File: src/rtl/fir_decimator.sv
// Keeps one in every N FIR output samples and buffers them in a show-ahead FIFO.
// Optional FIR_DECIMATOR_DROP_CNT_EN adds a saturating drop_count output.
module fir_decimator #(
    parameter int unsigned FIFO_DEPTH = 16
) (
    input  logic                          clk,
    input  logic                          rst,
    input  logic [7:0]                    decim_factor,
    input  logic                          single_valid_in,
    input  logic [15:0]                   data_in,
    output logic                          m_valid,
    output logic [15:0]                   m_data,
    input  logic                          m_ready,
    output logic [$clog2(FIFO_DEPTH):0]   fifo_count,
`ifdef FIR_DECIMATOR_DROP_CNT_EN
    output logic [15:0]                   drop_count,
`endif
    output logic                          overflow
);

    localparam int unsigned AW = $clog2(FIFO_DEPTH);

    logic [7:0]    phase_q, phase_d;
    logic [7:0]    n_eff_q, n_eff_d;
    logic [7:0]    n_req;
    logic [AW:0]   wptr_q, rptr_q;
    logic [15:0]   mem [FIFO_DEPTH];
    logic          overflow_q;
    logic          keep, full, empty, push, pop, drop;

    assign n_req = (decim_factor == 8'd0) ? 8'd1 : decim_factor;
    assign keep  = single_valid_in && (phase_q == 8'd0);

    // The factor is only re-sampled at a wrap so a period never gets cut short.
    always_comb begin
        phase_d = phase_q;
        n_eff_d = n_eff_q;
        if (single_valid_in) begin
            if (phase_q == n_eff_q - 8'd1) begin
                phase_d = 8'd0;
                n_eff_d = n_req;
            end else begin
                phase_d = phase_q + 8'd1;
            end
        end
    end

    always_ff @(posedge clk) begin
        if (rst) begin
            phase_q <= 8'd0;
            n_eff_q <= n_req;
        end else begin
            phase_q <= phase_d;
            n_eff_q <= n_eff_d;
        end
    end

    assign empty = (wptr_q == rptr_q);
    assign full  = (wptr_q[AW-1:0] == rptr_q[AW-1:0]) && (wptr_q[AW] != rptr_q[AW]);
    assign pop   = m_valid && m_ready;
    assign push  = keep && (!full || pop);
    assign drop  = keep && full && !pop;

    always_ff @(posedge clk) begin
        if (rst) begin
            wptr_q     <= '0;
            rptr_q     <= '0;
            overflow_q <= 1'b0;
        end else begin
            if (push) wptr_q <= wptr_q + 1'b1;
            if (pop)  rptr_q <= rptr_q + 1'b1;
            overflow_q <= drop;
        end
    end

    always_ff @(posedge clk) begin
        if (push) mem[wptr_q[AW-1:0]] <= data_in;
    end

    assign m_valid    = !empty;
    // Gate the head so unwritten storage never leaks X onto m_data.
    assign m_data     = m_valid ? mem[rptr_q[AW-1:0]] : 16'd0;
    assign fifo_count = wptr_q - rptr_q;
    assign overflow   = overflow_q;

`ifdef FIR_DECIMATOR_DROP_CNT_EN
    logic [15:0] drop_count_q;

    always_ff @(posedge clk) begin
        if (rst) begin
            drop_count_q <= 16'd0;
        end else if (drop && (drop_count_q != 16'hFFFF)) begin
            drop_count_q <= drop_count_q + 16'd1;
        end
    end

    assign drop_count = drop_count_q;
`endif

endmodule

File: config.mk
export PLATFORM = ihp-sg13g2
export DESIGN_NAME = fir_decimator
export DESIGN_NICKNAME = d
export VERILOG_FILES = /design/src/rtl/fir_decimator.sv
export SDC_FILE = /design/constraint.sdc
export NUM_CORES = 1
export LEC_CHECK = 0
export BUFFER_PORTS_ARGS = -buffer_cell sg13g2_buf_2
export CAP_MARGIN = 20
export CORE_MARGIN = 18
export CORE_UTILIZATION = 45
export DETAILED_ROUTE_END_ITERATION = 10
export SKIP_LAST_GASP = 1
export SYNTH_ARGS = -nofsm -noshare
export SYNTH_HDL_FRONTEND = slang
export SYNTH_SLANG_ARGS = --single-unit
export TNS_END_PERCENT = 50
File: constraint.sdc
create_clock -name clk -period 1.9 [get_ports clk]
set_clock_uncertainty 0.2 [all_clocks]
set_input_delay 0.19 -clock clk [delete_from_list [all_inputs] [get_ports clk]]
set_output_delay 0.19 -clock clk [all_outputs]
set_load 0.02 [all_outputs]
==> results of run 1 <==
-- cell families (layout without fill, tap and decap cells) --
group           Yosys count  in the layout  synth area share (%)
mux                     346            346                  31.2
flops                   287            287                  55.9
buf+inv                 113            274                  6.35
simple gates            110            110                  4.06
xor+xnor                 32             32                  1.85
compound gates           14             14                 0.599
other cells               1            287                0.0289
-- layout make-up --
| cell class | count | area (um2) |
|---|---|---|
| clock inverters | 1 | 5.44 |
| flip-flops and latches | 287 | 14100 |
| fillers | 2795 | 25100 |
| multi-input cells | 502 | 9510 |
| inverters | 8 | 49.0 |
| tie cells | 287 | 2080 |
| repair buffers | 216 | 2500 |
| clock buffers | 49 | 2030 |
-- state kept, by name, indices dropped and copies added (netlist names), named ones only --
register  count
n_eff_q       8
rptr_q        5
mem         256
wptr_q        5
overflow      1
phase_q       8
-- power breakdown --
group          switching (W)  internal, W  total, W
Sequential          0.000224      0.00899   0.00921
Clock                0.00177      0.00340   0.00517
Combinational       0.000963      0.00154   0.00250
-- metrics by stage --
| step | utilization (%) | instances | worst slack [ps] | TNS, ps |
|---|---|---|---|---|
| final | 54.7 | 1350 | 75.7 | 0 |
| after global routing | 54.7 | 1350 | -61.5 | -541 |
| after CTS | 54.2 | 1337 | -3.98 | -4.89 |
| after detailed placement | 49.7 | 1260 | -3.68 | -3.68 |
| after global placement | 49.7 | 1260 | 35.8 | 0 |
| after floorplan | - | 1189 | 282 | 0 |
-- critical path: stages, from the launching register on --
cell and delay (ps):
dfrbpq_2 270, buf_4 180, mux4_1 260, mux4_1 230
and2_1 90, buf_2 90
-- timing repair --
item / in CTS / in global routing
endpoints found under the hold margin: 49 / 0
resized for setup: 14 / 28
hold buffers: 24 / 0
setup endpoints to repair: 20 / 201
cloned: 0 / 0
setup buffers: 3 / 13
pin swaps: 3 / 6
-- worst paths after layout --
check | from | end | slack, ps | depth (start not counted)
setup / recovery | register | m_data[8] | 80 | 5
hold / removal | data_in[13] | mem[1][13]$_DFFE_PP_ | 50 | 3
setup reg to reg | phase_q[2]$_SDFFE_PP0P_ | mem[13][4]$_DFFE_PP_ | 100 | 9
hold reg to reg | mem[4][6]$_DFFE_PP_ | mem[4][6]$_DFFE_PP_ | 110 | 1
-- Yosys cell counts, types with 2 or more instances --
| library cell | count | area share [%] |
|---|---|---|
| inv_1 | 7 | 0.15 |
| nor4_2 | 2 | 0.17 |
| nand3_1 | 13 | 0.47 |
| and4_1 | 3 | 0.17 |
| and3_2 | 3 | 0.15 |
| nor2b_1 | 8 | 0.29 |
| nor3_1 | 4 | 0.14 |
| mux2_1 | 267 | 19 |
| a221oi_1 | 2 | 0.12 |
| a21o_1 | 2 | 0.10 |
| buf_2 | 8 | 0.29 |
| buf_8 | 24 | 2.3 |
| buf_4 | 16 | 0.92 |
| buf_16 | 7 | 1.3 |
| and2_1 | 17 | 0.61 |
| or2_1 | 2 | 0.072 |
| nand4_1 | 9 | 0.39 |
| nor2_1 | 30 | 0.87 |
| a21oi_1 | 3 | 0.11 |
| dfrbpq_1 | 287 | 56 |
| mux4_1 | 79 | 12 |
| or3_1 | 2 | 0.10 |
| xor2_1 | 10 | 0.58 |
| o21ai_1 | 6 | 0.22 |
| xnor2_1 | 22 | 1.3 |
| nand2_1 | 9 | 0.26 |
| nand2b_1 | 2 | 0.072 |
| buf_1 | 50 | 1.4 |
-- routing by layer --
layer   part of all wire, %  GRT usage [%]  vias to the layer above
Metal2                   55           18.5                     3511
Metal3                   44           12.4                       60
Metal5                0.016              0                        -
Metal4                 0.63              0                        2
Metal1                    -              -                     4178
==> key figures, run 1 <==
Route
  • Metal3 WL: 18,800 um
  • Per-cell routed wire length: 31.5 um
  • Routed Antenna Nets: 0
  • Detailed-route DRC error count: 0
  • DR vias: 7,751
  • Initial DRC count: between 200 and 300
  • Length of the first detailed-routing pass in iterations: 4
  • Metal2 Wirelength: 23,500 um
  • WL final: around 43,000 um
  • Wire length on Metal4: roughly 270 um
  • Drt via density: approximately 5.7

STA
  • Slew at the pin with the worst max-slew slack: 252 ps
  • RSZ-0062 raised after global routing: yes
  • Hold Slack: 53.0 ps
  • Final Hold Viols: 0
  • # setup viols final: 0
  • Slew headroom: approximately nine tenths
  • FMAX: 548 MHz
  • Max-fanout violation count: 0
  • Tmin final: between 1500 and 2000 ps
  • Final Max Slew Viols: 0
  • Final period utilization: 96.0%

Place
  • Detailed placer's ending HPWL: 30,900 um
  • Port bufs: 50
  • Gpl congestion: around 0.48
  • Dpl cell area: 27,500 um2

Finish
  • Most frequent cells in the layout: tiehi, dfrbpq_1, mux2_1, mux4_1, buf_2
  • Area grow syn2layout: 20.3%
  • Share of cells above drive strength 1: 14.4%
  • Final std cell area, no fill: 30,200 um2
  • Antenna cell count: 0
  • Final nets: 1,375
  • Most common cell after layout, fill and taps aside: tiehi

Hold path
  • Min-delay worst type: in2reg

Floorplanning
  • Die footprint: 74,200 um2
  • Die width: 272 um
  • Starting density of the core: 45.4%
  • Rows: just over 60
  • # IOs: 51
  • Tapcells: 0
  • Die height: roughly 270 um
  • Core box area: approximately 55,000 um2

Global route
  • Initial antenna violation count: 0
  • Pin count of the biggest net entering global routing: 9
  • Global route overflow: 0
  • Vias in the first global route: 8,535
  • First-pass GRT wire length: 64,300 um
  • Total track usage: under 10%

CTS
  • Worst-Skew Late Latency: slightly above 300 ps
  • Root Buffer: buf_8
  • Number of buffers created by CTS: 45
  • Reg clk slew, reported paths: 30 ps
  • Max clock buf depth: 3
  • Clk sinks: 287
  • Htree depth: 3
  • CTS tree: built

Setup path
  • CP Data Required Time: 1510 ps
  • Crit path max fanout: 6
  • Setup crit end kind: output port
  • Arrival time worst endpoint: between 1000 and 1500 ps
  • Startpoint types: register
  • Critical path type: reg2out

Synthesis
  • Post-Syn Area: 25,200 um2
  • #FFs+latches synth: 287
  • Seq/Total Area, Yosys: between 50% and 60%
  • Cell count after synthesis: 903
  • Ys flop type: dfrbpq_1
  • Yosys Warn Count: 1
  • Yosys cell types: 37
  • Mean post-synth cell area: between 20 and 30 um2

Power and ir drop
  • Maximum VDD drop: 6800 uV
  • PD cells: 558 nW/um2
  • Leakage: 1790 nW
  • Total power: 0.0169 W

Run status
  • Status: finished clean

Flow run
  • Max-cap violations: 0
Power figures use the tool's default switching activity.
==> run 2, diff against run 1 <==
--- a/config.mk
+++ b/config.mk
@@ -8,8 +8,9 @@
 export BUFFER_PORTS_ARGS = -buffer_cell sg13g2_buf_2
 export CAP_MARGIN = 20
 export CORE_MARGIN = 18
-export CORE_UTILIZATION = 45
+export CORE_UTILIZATION = 58
 export DETAILED_ROUTE_END_ITERATION = 10
+export PLACE_DENSITY = 0.79
 export SKIP_LAST_GASP = 1
 export SYNTH_ARGS = -nofsm -noshare
 export SYNTH_HDL_FRONTEND = slang
==> run 2 against run 1 <==
  * Core utilization up 16 points
  * Die area down 20%
  * Routed wire length down 4.0%
  * Combinational power about the same
  * Global-route usage up 1.6 points
  * Critical path depth up 3
  * Count of clock-buffer cells in the layout unchanged
  * Power about the same
  * Final cell count down 0.15%
  * Register-to-register slack worse by 40 ps
  * Maximum frequency down 0.61%
  * Hold slack better by 0.76 ps
  * Largest power group unchanged
==> key figures, run 2 (synthesized netlist as in run 1, its figures left out) <==
Power and ir drop
  • PD cells: 560 nW/um2 (+0.38%)
  • Maximum VDD drop: 11,500 uV (+68%)
  • Total power: 0.0169 W (about the same)
  • Leakage: 1010 nW (-44%)

Place
  • Detailed placer's ending HPWL: 29,400 um (-4.9%)
  • Post-placement cell count: 1,260 (unchanged)
  • Port bufs: 50 (unchanged)
  • Placement Setup Slack: 1.53 ps (+5.21 ps)
  • Gpl congestion: 0.490 (+3.1%)

Floorplanning
  • Core box area: 42,400 um2 (-23%)
  • Rows: 54 (-13%)
  • Die width: 244 um (-10%)
  • Die height: 244 um (-10%)
  • Starting density of the core: 59.3% (+14 points)
  • Tapcells: 0 (unchanged)
  • Die footprint: 59,700 um2 (-20%)
  • # IOs: 51 (unchanged)

Setup path
  • Critical-path cell list: nor4_2 -> nand4_1 -> a21oi_2 -> buf_8 -> buf_1 -> nand4_1 -> buf_2 -> mux2_1
  • Worst r2r dst: mem[7][11]$_DFFE_PP_
  • CP Data Required Time: 1880 ps (+370 ps)
  • Arrival time worst endpoint: 1810 ps (+380 ps)
  • Crit-path most repeated cell: nand4_1
  • Reg-to-reg startpoint: phase_q[3]$_SDFFE_PP0P_
  • Crit path max fanout: 8 (+2)
  • Slowest stage delay, CP: 230 ps (-40 ps)
  • Max stage delay cell, worst path: buf_2
  • Length in cells of the worst reg-to-reg path: 8 (-1)
  • Setup crit end kind: register
  • Startpoint types: register
  • Critical path type: reg2reg
  • R2r setup slk: 60 ps (-40 ps)

Run status
  • Status: finished clean

STA
  • Slew headroom: 86.3% (-3.6 points)
  • Final period utilization: 96.6% (+0.59 points)
  • Max-fanout violation count: 0 (unchanged)
  • TNS Setup: 0 ps (unchanged)
  • Slew at the pin with the worst max-slew slack: 343 ps (+90.8 ps)
  • RSZ-0062 raised after global routing: yes
  • # setup viols final: 0 (unchanged)
  • Tmin final: 1840 ps (+11.3 ps)
  • Hold Slack: 53.8 ps (+0.757 ps)
  • Setup slack after layout: 64.4 ps (-11.3 ps)
  • Final Hold Viols: 0 (unchanged)
  • Final Max Slew Viols: 0 (unchanged)
  • FMAX: 545 MHz (-0.61%)

Route
  • Drt via density: 5.81 (+1.2%)
  • Routed Antenna Nets: 0 (unchanged)
  • Detailed-route DRC error count: 0 (unchanged)
  • DR vias: 7,832 (+1.0%)
  • Initial DRC count: 377 (+38%)
  • Per-cell routed wire length: 30.3 um (-3.8%)
  • Length of the first detailed-routing pass in iterations: 4 (unchanged)
  • WL final: 40,900 um (-4.0%)

Finish
  • Antenna cell count: 0 (unchanged)
  • Area grow syn2layout: 19.8%
  • Sequential cell area: 14,100 um2 (unchanged)
  • FILL cells: 1,677 (-40%)
  • Most frequent cells in the layout: tiehi, dfrbpq_1, mux2_1, buf_2, mux4_1
  • Share of cells above drive strength 1: 13.6% (-0.87 points)
  • Multi-input logic area: 9500 um2 (about the same)
  • Most common cell after layout, fill and taps aside: tiehi
  • Max reg flops: 256 (unchanged)
  • Non-Filler Instances: 1,348 (-0.15%)
  • Final nets: 1,373 (-0.15%)

Global route
  • Vias in the first global route: 8,683 (+1.7%)
  • Total track usage: 9.17% (+1.6 points)
  • Pin count of the biggest net entering global routing: 9 (unchanged)
  • Global route overflow: 0 (unchanged)
  • First-pass GRT wire length: 62,900 um (-2.2%)
  • Initial antenna violation count: 0 (unchanged)

Hold path
  • Hold_sp: data_in[12]
  • WHS Endpoint: mem[4][12]$_DFFE_PP_
  • Min-delay worst type: in2reg
  • Hold Crit Depth: 3 (unchanged)

CTS
  • CTS tree: built
  • Reg clk slew, reported paths: 30 ps (about the same)
  • Worst-Skew Late Latency: 300 ps (about the same)
  • Clk sinks: 287 (unchanged)
  • Number of buffers created by CTS: 45 (unchanged)
  • Htree depth: 3 (unchanged)
  • Max clock buf depth: 3 (unchanged)
  • Root Buffer: buf_8

Flow run
  • Max-cap violations: 0 (unchanged)
run 2: stage by stage:
| stage | util [%] | instance area (um2) |
|---|---|---|
| after global placement | 64.5 | 27400 |
| after CTS | 70.5 | 29900 |
| after global routing | 71.0 | 30100 |
| after floorplan | - | 27200 |
| final | 71.0 | 30100 |
| after detailed placement | 64.5 | 27400 |
run 2: worst max path at each step:
stage	startpoint	to	cells past startpoint
2_1_floorplan	register	m_data[0]	6
3_3_place_gp	single_valid_in	mem[14][13]$_DFFE_PP_	9
3_5_place_dp	single_valid_in	mem[12][8]$_DFFE_PP_	9
4_1_cts	rptr_q[1]$_SDFFE_PP0P_	m_data[12]	7
5_1_grt	phase_q[4]$_SDFFE_PP0P_	mem[7][11]$_DFFE_PP_	8
6_report	phase_q[3]$_SDFFE_PP0P_	mem[7][11]$_DFFE_PP_	8
run 2: power by group:
| group | switching [W] | internal (W) |
|---|---|---|
| combinational | 0.000946 | 0.00158 |
| clock | 0.00174 | 0.00340 |
| sequential | 0.000228 | 0.00899 |
run 2: area by class of cell:
| cell class | count | area share [%] |
|---|---|---|
| Clock inverter | 1 | 0.0181 |
| Sequential cell | 287 | 46.7 |
| Timing Repair Buffer | 214 | 7.97 |
| Inverter | 8 | 0.151 |
| Multi-Input combinational cell | 502 | 31.5 |
| Clock buffer | 49 | 6.73 |
| Tie cell | 287 | 6.91 |
run 2: critical path: cells and delay by family (launching register included):
| kind | cells | cell delay (ps) |
|---|---|---|
| muxes | 1 | 170 |
| buffers and inverters | 3 | 440 |
| and+or+nand+nor | 3 | 530 |
| AOI/OAI and AO/OA | 1 | 190 |
| DFF | 1 | 180 |
run 2: metal layers:
layer / share of wire (%) / routed length (um) / GRT usage, % / vias to the layer above
Metal1: - / - / - / 4186
Metal2: 56 / 22800 / 23.5 / 3537
Metal3: 42 / 17000 / 14.1 / 107
Metal4: 2.4 / 969 / 0 / 2
Metal5: 0.059 / 24 / 0 / -
run 2: repair_timing:
item / in CTS / in global routing
endpoints found under the setup margin: 16 / 206
setup buffers: 2 / 9
pin swaps: 2 / 6
gates resized for setup: 8 / 30
hold buffers: 27 / 0
hold endpoints to repair: 72 / 0
==> run 3, diff against run 2 <==
--- a/config.mk
+++ b/config.mk
@@ -11,6 +11,7 @@
 export CORE_UTILIZATION = 58
 export DETAILED_ROUTE_END_ITERATION = 10
 export PLACE_DENSITY = 0.79
+export RECOVER_POWER = 100
 export SKIP_LAST_GASP = 1
 export SYNTH_ARGS = -nofsm -noshare
 export SYNTH_HDL_FRONTEND = slang
==> run 3 against run 2 <==
  * Die area is the same
  * Count of clock-buffer cells in the layout stayed put
  * Sequential share of layout area up 0.062 points
  * Sequential power barely moved
  * Combinational power about the same
  * Critical path type unchanged
==> key figures, run 3 (synthesized netlist as in run 1, its figures left out) <==
STA
  • Final period utilization: 96.8% (+0.22 points)
  • Setup slack after layout: 60.2 ps (-4.24 ps)
  • TNS Setup: 0 ps (unchanged)
  • Slew at the pin with the worst max-slew slack: 340 ps (-2.49 ps)
  • FMAX: 544 MHz (-0.23%)
  • Hold Slack: 55.7 ps (+1.99 ps)
  • Final Max Slew Viols: 0 (unchanged)
  • Final Hold Viols: 0 (unchanged)
  • # setup viols final: 0 (unchanged)
  • Tmin final: 1840 ps (+4.24 ps)
  • RSZ-0062 raised after global routing: yes
  • Max-fanout violation count: 0 (unchanged)
  • Slew headroom: 86.4% (+0.099 points)

CTS
  • CTS tree: built
  • Htree depth: 3 (unchanged)
  • Clk sinks: 287 (unchanged)
  • Reg clk slew, reported paths: 20 ps (about the same)
  • Max clock buf depth: 3 (unchanged)
  • Number of buffers created by CTS: 45 (unchanged)
  • Worst-Skew Late Latency: 300 ps (about the same)
  • Root Buffer: buf_8

Power and ir drop
  • Leakage: 1010 nW (about the same)
  • PD cells: 561 nW/um2 (about the same)
  • Maximum VDD drop: 11,500 uV (about the same)

Route
  • Drt via density: 5.79 (-0.29%)
  • DR vias: 7,809 (-0.29%)
  • Initial DRC count: 382 (+1.3%)
  • Metal3 WL: 17,000 um (about the same)
  • WL final: 40,800 um (about the same)
  • Per-cell routed wire length: 30.3 um (about the same)
  • Metal2 Wirelength: 22,900 um (+0.19%)
  • Wire length on Metal4: 912 um (-5.9%)
  • Length of the first detailed-routing pass in iterations: 4 (unchanged)
  • Routed Antenna Nets: 0 (unchanged)
  • Detailed-route DRC error count: 0 (unchanged)

Finish
  • Share of cells above drive strength 1: 12.9% (-0.67 points)
  • Final nets: 1,373 (unchanged)
  • Most common cell after layout, fill and taps aside: tiehi
  • Antenna cell count: 0 (unchanged)
  • Most frequent cells in the layout: tiehi, dfrbpq_1, mux2_1, buf_1, mux4_1
  • Final std cell area, no fill: 30,100 um2 (-0.13%)
  • Area grow syn2layout: 19.6%
  • Max reg flops: 256 (unchanged)
  • Non-Filler Instances: 1,348 (unchanged)

Global route
  • Pin count of the biggest net entering global routing: 9 (unchanged)
  • Initial antenna violation count: 0 (unchanged)
  • Vias in the first global route: 8,683 (unchanged)
  • Total track usage: 9.17% (unchanged)
  • Global route overflow: 0 (unchanged)
  • First-pass GRT wire length: 62,900 um (unchanged)

Flow run
  • Max-cap violations: 0 (unchanged)

Setup path
  • Worst r2r dst: mem[8][14]$_DFFE_PP_
  • Arrival time worst endpoint: 1820 ps (about the same)
  • Length in cells of the worst reg-to-reg path: 9 (+1)
  • Crit-path leading delay family: buffers and inverters
  • Crit-path most repeated cell: buf_1
  • Slowest stage delay, CP: 230 ps (about the same)
  • CP bufs+invs: 4 (+1)
  • Startpoint types: register
  • Crit path max fanout: 8 (unchanged)
  • Setup crit end kind: register
  • Critical-path cell list: xnor2_1 -> and4_2 -> buf_1 -> a21oi_2 -> buf_8 -> buf_2 -> nand3_1 -> buf_1 -> mux2_1
  • Reg-to-reg startpoint: rptr_q[2]$_SDFFE_PP0P_
  • Max stage delay cell, worst path: buf_1
  • Critical path type: reg2reg
  • CP Data Required Time: 1880 ps (about the same)
  • R2r setup slk: 60 ps (about the same)

Floorplanning
  • Starting density of the core: 59.3% (unchanged)
  • Die footprint: 59,700 um2 (unchanged)
  • Die height: 244 um (unchanged)
  • # IOs: 51 (unchanged)
  • Tapcells: 0 (unchanged)
  • Core box area: 42,400 um2 (unchanged)
  • Rows: 54 (unchanged)
  • Die width: 244 um (unchanged)

Place
  • Placement Setup Slack: 1.53 ps (unchanged)
  • Dpl cell area: 27,400 um2 (unchanged)
  • Detailed placer's ending HPWL: 29,400 um (unchanged)
  • Gpl congestion: 0.490 (unchanged)
  • Post-placement cell count: 1,260 (unchanged)
  • Port bufs: 50 (unchanged)

Hold path
  • WHS Endpoint: mem[4][12]$_DFFE_PP_
  • Hold Crit Depth: 3 (unchanged)
  • Min-delay worst type: in2reg
  • Hold_sp: data_in[12]

Run status
  • Status: finished clean
==> run 3: report_power, final <==
| group | internal [W] | switching [W] | total (W) |
|---|---|---|---|
| registers | 0.00899 | 0.000227 | 0.00922 |
| clock network | 0.00340 | 0.00175 | 0.00514 |
| logic | 0.00157 | 0.000944 | 0.00252 |
==> run 3: cell type report <==
type	instances	area, um2
clock buffers	49	2030
tie cells	287	2080
fillers	1688	12300
multi-input cells	502	9500
clock inverters	1	5.44
flip-flops and latches	287	14100
inverters	8	45.4
repair buffers	214	2370
==> run 3: worst max-delay path by stage <==
stage / cells past startpoint / start / slack [ps] / endpoint
final: 9 / rptr_q[2]$_SDFFE_PP0P_ / 60 / mem[8][14]$_DFFE_PP_
after global routing: 8 / phase_q[4]$_SDFFE_PP0P_ / -50 / mem[7][11]$_DFFE_PP_
after CTS: 7 / rptr_q[1]$_SDFFE_PP0P_ / -40 / m_data[12]
after detailed placement: 9 / single_valid_in / 2 / mem[12][8]$_DFFE_PP_
after global placement: 9 / single_valid_in / 50 / mem[14][13]$_DFFE_PP_
after floorplan: 6 / register / 280 / m_data[0]
==> run 3: worst reg2reg max path, stage delays in order, from the launching register on <==
cell	delay, ps
dfrbpq_2	210
xnor2_1	120
and4_2	220
buf_1	110
a21oi_2	130
buf_8	120
buf_2	100
nand3_1	80
buf_1	230
mux2_1	210
==> run 3: routing by layer <==
layer   share of wire [%]  track usage, %  vias up
Metal1                  -               -     4189
Metal2                 56            23.5     3506
Metal3                 42            14.1      110
Metal4                2.2               0        4
Metal5              0.029               0        -
==> run 3: repair_timing <==
item                                    4_1_cts  5_1_grt
endpoints found under the setup margin       16      206
hold buffers                                 27        0
setup buffers                                 2        9
endpoints found under the hold margin        72        0
pin swaps                                     2        6
gates resized for setup                       8       30
==> run 3: through the flow <==
stage          util, %  total power, W
2_1_floorplan        -          0.0111
3_3_place_gp      64.5          0.0116
3_5_place_dp      64.5          0.0117
4_1_cts           70.5          0.0168
5_1_grt           70.9          0.0173
6_report          70.9          0.0169
